--- src/rtl/demux1to3_32bit_stream.sv ---
// demux1to3_32bit_stream: registered 1-to-3 word demultiplexer with per-channel valid/ready holding registers.
// Optional per-channel handshake counters are enabled by defining DEMUX3_STATS_EN.
module demux1to3_32bit_stream #(
    parameter int WIDTH  = 32,
    parameter int DROP_W = 8
) (
    input  logic              clk,
    input  logic              rst_n,
    input  logic              in_valid,
    output logic              in_ready,
    input  logic [1:0]        in_sel,
    input  logic [WIDTH-1:0]  in_data,
    output logic              out1_valid,
    output logic              out2_valid,
    output logic              out3_valid,
    input  logic              out1_ready,
    input  logic              out2_ready,
    input  logic              out3_ready,
    output logic [WIDTH-1:0]  out1_data,
    output logic [WIDTH-1:0]  out2_data,
    output logic [WIDTH-1:0]  out3_data,
`ifdef DEMUX3_STATS_EN
    input  logic              stat_clr,
    output logic [15:0]       cnt1,
    output logic [15:0]       cnt2,
    output logic [15:0]       cnt3,
`endif
    output logic [DROP_W-1:0] drop_cnt
);
    logic [2:0]        vld_q, vld_d, rdy, free, hit;
    logic [WIDTH-1:0]  data_q [3];
    logic [WIDTH-1:0]  data_d [3];
    logic [DROP_W-1:0] drop_q, drop_d;
    logic              accept;

    assign rdy        = {out3_ready, out2_ready, out1_ready};
    assign free       = ~vld_q | rdy;
    assign out1_valid = vld_q[0];
    assign out2_valid = vld_q[1];
    assign out3_valid = vld_q[2];
    assign out1_data  = data_q[0];
    assign out2_data  = data_q[1];
    assign out3_data  = data_q[2];
    assign drop_cnt   = drop_q;

    // Ready depends only on the selected channel having room; discard is always ready, nothing during reset.
    always_comb begin
        in_ready = rst_n && (in_sel == 2'b00 ? free[0] :
                             in_sel == 2'b01 ? free[1] :
                             in_sel == 2'b10 ? free[2] : 1'b1);
        accept   = in_valid && in_ready;
        for (int i = 0; i < 3; i++) begin
            hit[i]    = accept && (in_sel == 2'(i));
            vld_d[i]  = hit[i] || (vld_q[i] && !rdy[i]);
            data_d[i] = hit[i] ? in_data : data_q[i];
        end
        drop_d = (accept && in_sel == 2'b11 && drop_q != '1) ? drop_q + 1'b1 : drop_q;
    end

    // Channel holding registers and saturating discard counter.
    always_ff @(posedge clk or negedge rst_n) begin
        if (!rst_n) begin
            vld_q  <= '0;
            drop_q <= '0;
            for (int i = 0; i < 3; i++) data_q[i] <= '0;
        end else begin
            vld_q  <= vld_d;
            drop_q <= drop_d;
            for (int i = 0; i < 3; i++) data_q[i] <= data_d[i];
        end
    end

`ifdef DEMUX3_STATS_EN
    logic [15:0] cnt_q [3];
    logic [15:0] cnt_d [3];

    assign cnt1 = cnt_q[0];
    assign cnt2 = cnt_q[1];
    assign cnt3 = cnt_q[2];

    // Count completed output handshakes; a clear wins over a same-cycle increment.
    always_comb begin
        for (int i = 0; i < 3; i++) cnt_d[i] = stat_clr ? 16'd0 : cnt_q[i] + 16'(vld_q[i] && rdy[i]);
    end

    // Handshake counter registers.
    always_ff @(posedge clk or negedge rst_n) begin
        if (!rst_n) begin
            for (int i = 0; i < 3; i++) cnt_q[i] <= '0;
        end else begin
            for (int i = 0; i < 3; i++) cnt_q[i] <= cnt_d[i];
        end
    end
`endif
endmodule

--- config.mk ---
export PLATFORM = ihp-sg13g2
export DESIGN_NAME = demux1to3_32bit_stream
export DESIGN_NICKNAME = d
export VERILOG_FILES = /design/src/rtl/demux1to3_32bit_stream.sv
export SDC_FILE = /design/constraint.sdc
export NUM_CORES = 1
export LEC_CHECK = 0
export BUFFER_PORTS_ARGS = -buffer_cell sg13g2_buf_2
export CAP_MARGIN = 15
export CORE_MARGIN = 35
export CORE_UTILIZATION = 55
export CTS_CLUSTER_DIAMETER = 200
export CTS_CLUSTER_SIZE = 8
export DETAILED_ROUTE_END_ITERATION = 16
export HOLD_SLACK_MARGIN = 0.02
export PLACE_DENSITY_LB_ADDON = 0.12
export SETUP_SLACK_MARGIN = 0.2
export SYNTH_ARGS = -nofsm -noshare
export SYNTH_HDL_FRONTEND = slang
export SYNTH_SLANG_ARGS = --single-unit
--- constraint.sdc ---
create_clock -name clk -period 1.6 [get_ports clk]
set_input_delay 0 -clock clk [delete_from_list [all_inputs] [get_ports clk]]
set_output_delay 0 -clock clk [all_outputs]
set_load 0.01 [all_outputs]
; ---- After elaboration in Yosys (flattened, before gate mapping)
; Cells that the tools add are included.
[word_totals]
regBits = 107
n_memories = 0
latch_bits = 0
out_inout_bits = 108
wordCells = 32
in_bits = 40
ram_bits = 0
romBits = 0
[op_classes]
div = 0
reduce_logical = 17
magnitude_cmp = 0
bitwise = 2
n_addsub = 1
shift = 0
n_eq_ne = 4
muxes = 3
multipliers = 0
[op_table]
columns = cell, n
row1 = 1-bit logical AND, 10
row2 = "8-bit by 1-bit adder with 8-bit output, second input constant", 1
row3 = "8-bit != test, second input constant", 1
row4 = "2-bit equality test, second input constant", 2
row5 = 1-bit logical NOT, 3
row6 = 1-bit logical OR, 3
row7 = 1-bit two-way mux, 3
row8 = 3-bit NOT, 1
row9 = 3-bit OR, 1
row10 = "2-bit by 1-bit equality test with 1-bit output, second input constant", 1
row11 = 2-bit logical NOT, 1

; ---- Longest topological paths before layout
; Gate-level depths: netlist (run 1).
[depth]
ltp_word = 9
mapped_depth = 4
ltp_nobuf = 3

; ---- Least setup slack after synthesis (run 1)
; No wires, ideal clock.
[synth_path]
kind = register to register
startpoint = register vld_q[2]
endpoint = register data_q (netlist bit out3_data[10])
t_arrival_ns = 0.952
setup_slack_ns = 0.526
stages_incl_launch_ff = 5
period_less_slack_ns = 1.074
n_path_buf = 1
setup_time_ns = 0.122
required_ns = 1.478
path_cell_list = dfrbpq_1 nor2b_2 nor4_2 buf_8 mux2_1
[synth_via]
elab_chain_cells = 8
[synth_rtl]
columns = item, line_no
row1 = start: declaration, 30  ; logic [2:0] vld_q, vld_d, rdy, free, hit;
row2 = start signal: assignment, 67  ; vld_q <= vld_d;
row3 = 3-bit NOT, 37  ; assign free = ~vld_q | rdy;
row4 = 3-bit OR, 37
row5 = 1-bit two-way mux, 50  ; in_sel == 2'b10 ? free[2] : 1'b1);
row6 = 1-bit two-way mux, 49  ; in_sel == 2'b01 ? free[1] :
row7 = 1-bit two-way mux, 48  ; in_ready = rst_n && (in_sel == 2'b00 ? free[0] :
row8 = 1-bit logical AND, 48
row9 = 1-bit logical AND, 51  ; accept = in_valid && in_ready;
row10 = 1-bit logical AND, 53  ; hit[i] = accept && (in_sel == 2'(i));
row11 = end: declaration, 31  ; logic [WIDTH-1:0] data_q [3];
; No other way between the ends.
; A chain may end at the register's enable or synchronous reset.

; ---- Final worst setup path (run 1)
[layout_path]
startpoint = register vld_q[2]
endpoint = register data_q (netlist bit out3_data[1])
; The elaborated chain is that of the path after synthesis.

==> results.toml, run 1 <==
[worst_setup_path]
arrival_ns = 1.46
critPathBufInv = 1
critPathKind = "flop to flop"
cpMaxStageDelayCell = "dlygate4sd3_1"
max_stage_delay_ns = 0.45
crit_family = "buffers and inverters"
crit_fanout = 6
required_ns = 1.82
path_cells = "nor2b_2, nor4_2, dlygate4sd3_1, mux2_2"
start_kind = "flop"
cp-end-kind = "flop"

[sta]
drv_fanout = 1
rsz0062_at_grt = "false"
max_freq_ghz = 0.810
drv_slew = 0
fin_crit_sh = 0.772
finalCriticalPeriod_ns = 1.23
max_slew_margin = 0.891
setup_viol = 0
skew_ns = 0.00819
finalSetupTns_ns = 0
setup_slack_ns = 0.365
worst_slew_pin_slew_ns = 0.273
report.final.hold_viol_count = 0

[clock_tree]
htreeDepth = 4
cts_max_path_buffers = 2
cts_resized = 0
cts_made_buffers = 17
clock_sinks = 107
cts_tree = "built"
cts_setup_buffers = 0
clkTransAtPathRegs_ns = 0.04
cts-root-buf = "buf_4"
insertion_delay_ns = 0.34

[floorplanning]
dieArea_um2 = 35500
fp.dieW_um = 188
io-pin-count = 148
placeableCoreArea_um2 = 13400
taps = 0
start_util = 0.575
die_y_um = 188
rows = 30

[yosys]
syn_area_per_cell_um2 = 30.5
syn_nets = 293
synth_most_common_cell = "dfrbpq_1"
yosysSeqAreaShare = 0.680
ys_ff_latch = 107
ys_types = 23
synth.largest_area_cell = "dfrbpq_1"
netlist_top_cells_count = "dfrbpq_1, mux2_1, buf_8"
netlist_area_um2 = 7710
synth_top_area_share = 0.680
ys.warnings.count = 1
ys.flop_type = "dfrbpq_1"
synth_cells = 253
yosys-top-cells-area = "dfrbpq_1, mux2_1, buf_8, mux2_2, nor4_2"

[worst_hold_path]
hp-class = "primary input to flop"

[global_routing]
grt-ovfl-total = 0
grt_pass1_wl_um = 25500
grt_pass1_vias = 3141
grt_usage = 0.0659
antenna_found_initial = 0
grt_max_degree = 17

[routing]
drcViolationCount = 0
first_pass_iters = 4
wl_um = 17900
wl_metal4_um = 116
metal2_length_um = 9370
ant_nets = 0
wl_metal3_um = 8380
vias = 2776
post_drt_wl_per_cell_um = 37.0
vias_per_cell = 5.75
drt_iter0_drc = 107

[final_layout]
synthToLayoutAreaGrowth_pct = 31.4
multi_input_area_um2 = 2220
diodes = 0
drive_gt1_frac = 0.377
n_fill_cell = 504
ff_latch_area_um2 = 5240
fin_nets = 520

[power_and_ir_drop]
switchingPower_w = 0.00134
p_sw_frac = 0.189
seq_power_share = 0.641
p_comb_frac = 0.166
p_per_area_nw_per_um2 = 702
intPower_w = 0.00576
pwr-share-clk = 0.193
p_leak_nw = 296
ir_drop_mv = 8.64

[placed_design]
hpwl_um = 14300
numPortBuffers = 147
gp_congestion = 0.555
place_ws_ns = 0.427

[status]
status = "finished, violations left"
violations = "fanout limit"

[run]
max_cap_viol_count = 0
==> layout make-up <==
class	instances	share of cell area
sequential	107	0.518
timing repair buffer	218	0.219
multi-input combinational	132	0.219
clock buffer	17	0.0387
clock inverter	5	0.00269
inverter	4	0.00251
==> registers in the layout, summed over array words and instances, names as in the netlist <==
name / cells
out1_data: 32
out2_data: 32
out3_data: 32
drop_cnt: 8
vld_q: 3
==> per-layer routing <==
layer	share of wire	GRT usage
Metal2	0.52	0.155
Metal4	0.0065	0
Metal3	0.47	0.112
Metal5	0	0
==> cell usage in the layout, fill, tap and decap left out <==
cell,count
and2_1,1
mux2_2,4
nand2b_1,1
nor2b_2,3
a21o_1,2
nor4_2,3
dfrbpq_1,107
nand3_1,1
mux2_1,98
inv_2,2
and4_1,3
o21ai_1,3
buf_1,29
nand2_1,2
dlygate4sd3_1,38
nand4_1,4
or2_2,1
a221oi_1,1
nand2_2,1
buf_4,2
nor2_1,1
xnor2_1,1
buf_2,149
buf_8,17
or2_1,2
inv_1,7
==> power groups by stage <==
| stage | sequential (W) | clock [W] | combinational, W |
|---|---|---|---|
| global placement | 0.00458 | 0 | 0.00113 |
| floorplan | 0.00467 | 0 | 0.000351 |
| global route | 0.00460 | 0.00148 | 0.00129 |
| finish | 0.00456 | 0.00137 | 0.00118 |
| CTS | 0.00456 | 0.00140 | 0.00121 |
| detailed placement | 0.00459 | 0 | 0.00115 |
==> through the flow <==
stage	utilization	cell area, µm²	hold slack (ns)	instances	total power (W)
3_5_place_dp	0.679	9090	0.208	423	0.00574
5_1_grt	0.756	10100	0.0364	483	0.00737
2_1_floorplan	-	7710	0.0655	253	0.00502
3_3_place_gp	0.679	9090	0.204	423	0.00571
4_1_cts	0.756	10100	0.0358	483	0.00717
6_report	0.756	10100	0.0521	483	0.00711
==> final timing paths <==
path	endpoint	start	slack [ns]	cells after the start
hold / removal	vld_q[1]	in_valid	0.05	5
max in group asynchronous	out1_data[14]	rst_n	0.80	5
setup / recovery	out3_data[1]	vld_q[2]	0.37	4
min in group asynchronous	out2_data[28]	rst_n	0.10	2
hold reg to reg	drop_cnt[5]	drop_cnt[5]	0.32	1
setup reg to reg	out3_data[1]	vld_q[2]	0.37	4
==> worst reg2reg max path: stages (launching register included) <==
cell	delay, ns
dfrbpq_1	0.18
nor2b_2	0.10
nor4_2	0.22
dlygate4sd3_1	0.45
mux2_2	0.17
==> kinds of logic (layout without fill, tap and decap cells) <==
group           Yosys count  in the layout  synth area share
flops                   107            107             0.680
compound gates            6              6           0.00871
simple gates             23             23            0.0363
xor+xnor                  1              1           0.00188
mux                     102            102             0.241
buf+inv                  14            244            0.0318
==> timing repair <==
action	in CTS	in global routing
hold buffers	38	0
hold endpoints to repair	99	0
setup endpoints to repair	0	0
(Power assumes the default switching activity.)
==> run 2, diff against run 1 <==
--- a/config.mk
+++ b/config.mk
@@ -8,7 +8,7 @@
 export BUFFER_PORTS_ARGS = -buffer_cell sg13g2_buf_2
 export CAP_MARGIN = 15
 export CORE_MARGIN = 35
-export CORE_UTILIZATION = 55
+export CORE_UTILIZATION = 46
 export CTS_CLUSTER_DIAMETER = 200
 export CTS_CLUSTER_SIZE = 8
 export DETAILED_ROUTE_END_ITERATION = 16
==> constraint.sdc (replaced) <==
create_clock -name clk -period 0.99 [get_ports clk]
set_input_delay 0 -clock clk [delete_from_list [all_inputs] [get_ports clk]]
set_output_delay 0 -clock clk [all_outputs]
set_load 0.01 [all_outputs]
==> run 2 against run 1 <==
  * The run ends with hold timing, fanout limit, setup timing unresolved
  * First-iteration DRC count is 2.8% higher
  * Design area is 8.3% higher
  * Register-to-register slack got worse by 0.45 ns
  * Routed wire length is 8.1% higher
  * Critical endpoint is now in_ready
  * Largest cell class unchanged
  * Highest routed layer unchanged
==> results.toml, run 2 (synthesis results as in run 1) <==
[final_layout]
drive_gt1_frac = 0.429
mostFrequentLayoutCells = "buf_2, mux2_1, dfrbpq_1"
fin_nets = 544
diodes = 0
synthToLayoutAreaGrowth_pct = 42.4
layout_commonest_cell = "buf_2"
finalNonFillerCells = 517
n_fill_cell = 686

[clock_tree]
cts-root-buf = "buf_4"
cts_max_path_buffers = 2
htreeDepth = 4
insertion_delay_ns = 0.34
clkTransAtPathRegs_ns = 0.04
clock_sinks = 107
cts_hold_buf = 32
cts_tree = "built"
cts_made_buffers = 17

[routing]
drt_iter0_drc = 110
drcViolationCount = 0
wl_um = 19300
vias = 2919
ant_nets = 0
vias_per_cell = 5.65
first_pass_iters = 4
post_drt_wl_per_cell_um = 37.4

[placed_design]
placed_cells = 430
numPortBuffers = 147
gp_congestion = 0.587
place_ws_ns = -0.0116
hpwl_um = 14700

[floorplanning]
taps = 0
start_util = 0.478
placeableCoreArea_um2 = 16100
fp.dieW_um = 199
rows = 33
io-pin-count = 148
dieArea_um2 = 39800
die_y_um = 199

[power_and_ir_drop]
ir_drop_mv = 12.1
switchingPower_w = 0.00229
seq_power_share = 0.620
p_comb_frac = 0.176
pwr-share-clk = 0.204
p_per_area_nw_per_um2 = 1080
intPower_w = 0.00957
p_sw_frac = 0.193
p_leak_nw = 431

[global_routing]
antenna_found_initial = 0
grt_pass1_wl_um = 27200
grt_max_degree = 17
grt-ovfl-total = 0
grt_usage = 0.0637
grt_pass1_vias = 3312

[worst_setup_path]
critPathKind = "flop to output port"
start_kind = "flop"
rr_startpoint = "vld_q[0]"
r2r_cells = 6
cp-end-kind = "output port"
arrival_ns = 1.10
required_ns = 0.99
r2r-end = "out1_data[31]"
crit_fanout = 2
r2r_slack_ns = -0.08

[sta]
setup_viol = 61
rsz0062_at_grt = "true"
fin_crit_sh = 1.11
setup_slack_ns = -0.113
finalCriticalPeriod_ns = 1.10
drv_slew = 0
skew_ns = 0.00604
worst_slew_pin_slew_ns = 0.246
report.final.hold_viol_count = 2
drv_fanout = 1
max_slew_margin = 0.902
holdWs_ns = -0.0243
max_freq_ghz = 0.907
finalSetupTns_ns = -2.73

[worst_hold_path]
whs_path_depth = 4
min-delay-start = "out2_ready"
hold_end = "vld_q[1]"
hp-class = "primary input to flop"

[status]
violations = "hold timing, fanout limit, setup timing"
status = "finished, violations left"

[run]
max_cap_viol_count = 0
[run 2: cell count changes in the layout (fill, tap and decap cells not counted), moves of 6 or more]
| cell | change |
|---|---|
| buf_8 | +12 |
| buf_16 | +11 |
| buf_1 | +11 |
| dfrbpq_1 | -11 |
| dlygate4sd3_1 | -6 |
| dfrbpq_2 | +11 |
[run 2: area by class of cell]
cell class              count  area [µm²]  area share
flip-flops and latches    107        5260       0.480
repair buffers            242        2970       0.271
multi-input cells         132        2220       0.202
clock buffers              27         464      0.0423
clock inverters             5        27.2     0.00248
inverters                   4        25.4     0.00232
[run 2: through the flow]
stage | hold slack [ns] | utilization | instance area [µm²] | total power, W
2_1_floorplan | 0.0655 | - | 7720 | 0.00813
3_3_place_gp | 0.207 | 0.580 | 9350 | 0.00929
3_5_place_dp | 0.209 | 0.580 | 9350 | 0.00932
4_1_cts | -0.0548 | 0.674 | 10900 | 0.0120
5_1_grt | -0.0407 | 0.681 | 11000 | 0.0123
6_report | -0.0243 | 0.681 | 11000 | 0.0119
[run 2: power groups by stage]
stage | combinational, W | clock [W] | sequential [W]
floorplan | 0.000567 | 0 | 0.00756
global route | 0.00228 | 0.00263 | 0.00743
finish | 0.00208 | 0.00242 | 0.00736
global placement | 0.00188 | 0 | 0.00741
detailed placement | 0.00189 | 0 | 0.00743
CTS | 0.00212 | 0.00248 | 0.00735
[run 2: per-layer routing]
| metal | up-vias | share of wire | track usage | routed length [µm] |
|---|---|---|---|---|
| Metal1 | 1514 | - | - | - |
| Metal3 | 8 | 0.48 | 0.109 | 9250 |
| Metal4 | 0 | 0.0050 | 0 | 97 |
| Metal2 | 1397 | 0.52 | 0.150 | 9970 |
| Metal5 | - | 0 | 0 | 0 |
[run 2: how the worst max path moves through the flow]
stage | slack (ns) | endpoint | start | cells past startpoint
5_1_grt | -0.18 | in_ready | vld_q[0] | 5
2_1_floorplan | -0.08 | out3_data[10] | vld_q[2] | 4
3_3_place_gp | -0.02 | out2_data[5] | vld_q[1] | 5
4_1_cts | -0.12 | in_ready | vld_q[0] | 5
6_report | -0.11 | in_ready | vld_q[0] | 5
3_5_place_dp | -0.01 | out1_data[6] | vld_q[0] | 5
[run 2: worst max-delay path: stages (launching register included)]
cell and delay [ns]:
dfrbpq_2 0.19, nor2b_2 0.09, buf_2 0.08, mux2_1 0.12, a221oi_1 0.16, buf_2 0.13
[run 2: repair_timing]
action                                  4_1_cts  5_1_grt
pin swaps                                    11        8
gates resized for setup                      22       11
hold endpoints to repair                     99        2
setup buffers                                17        6
endpoints found under the setup margin      108      108
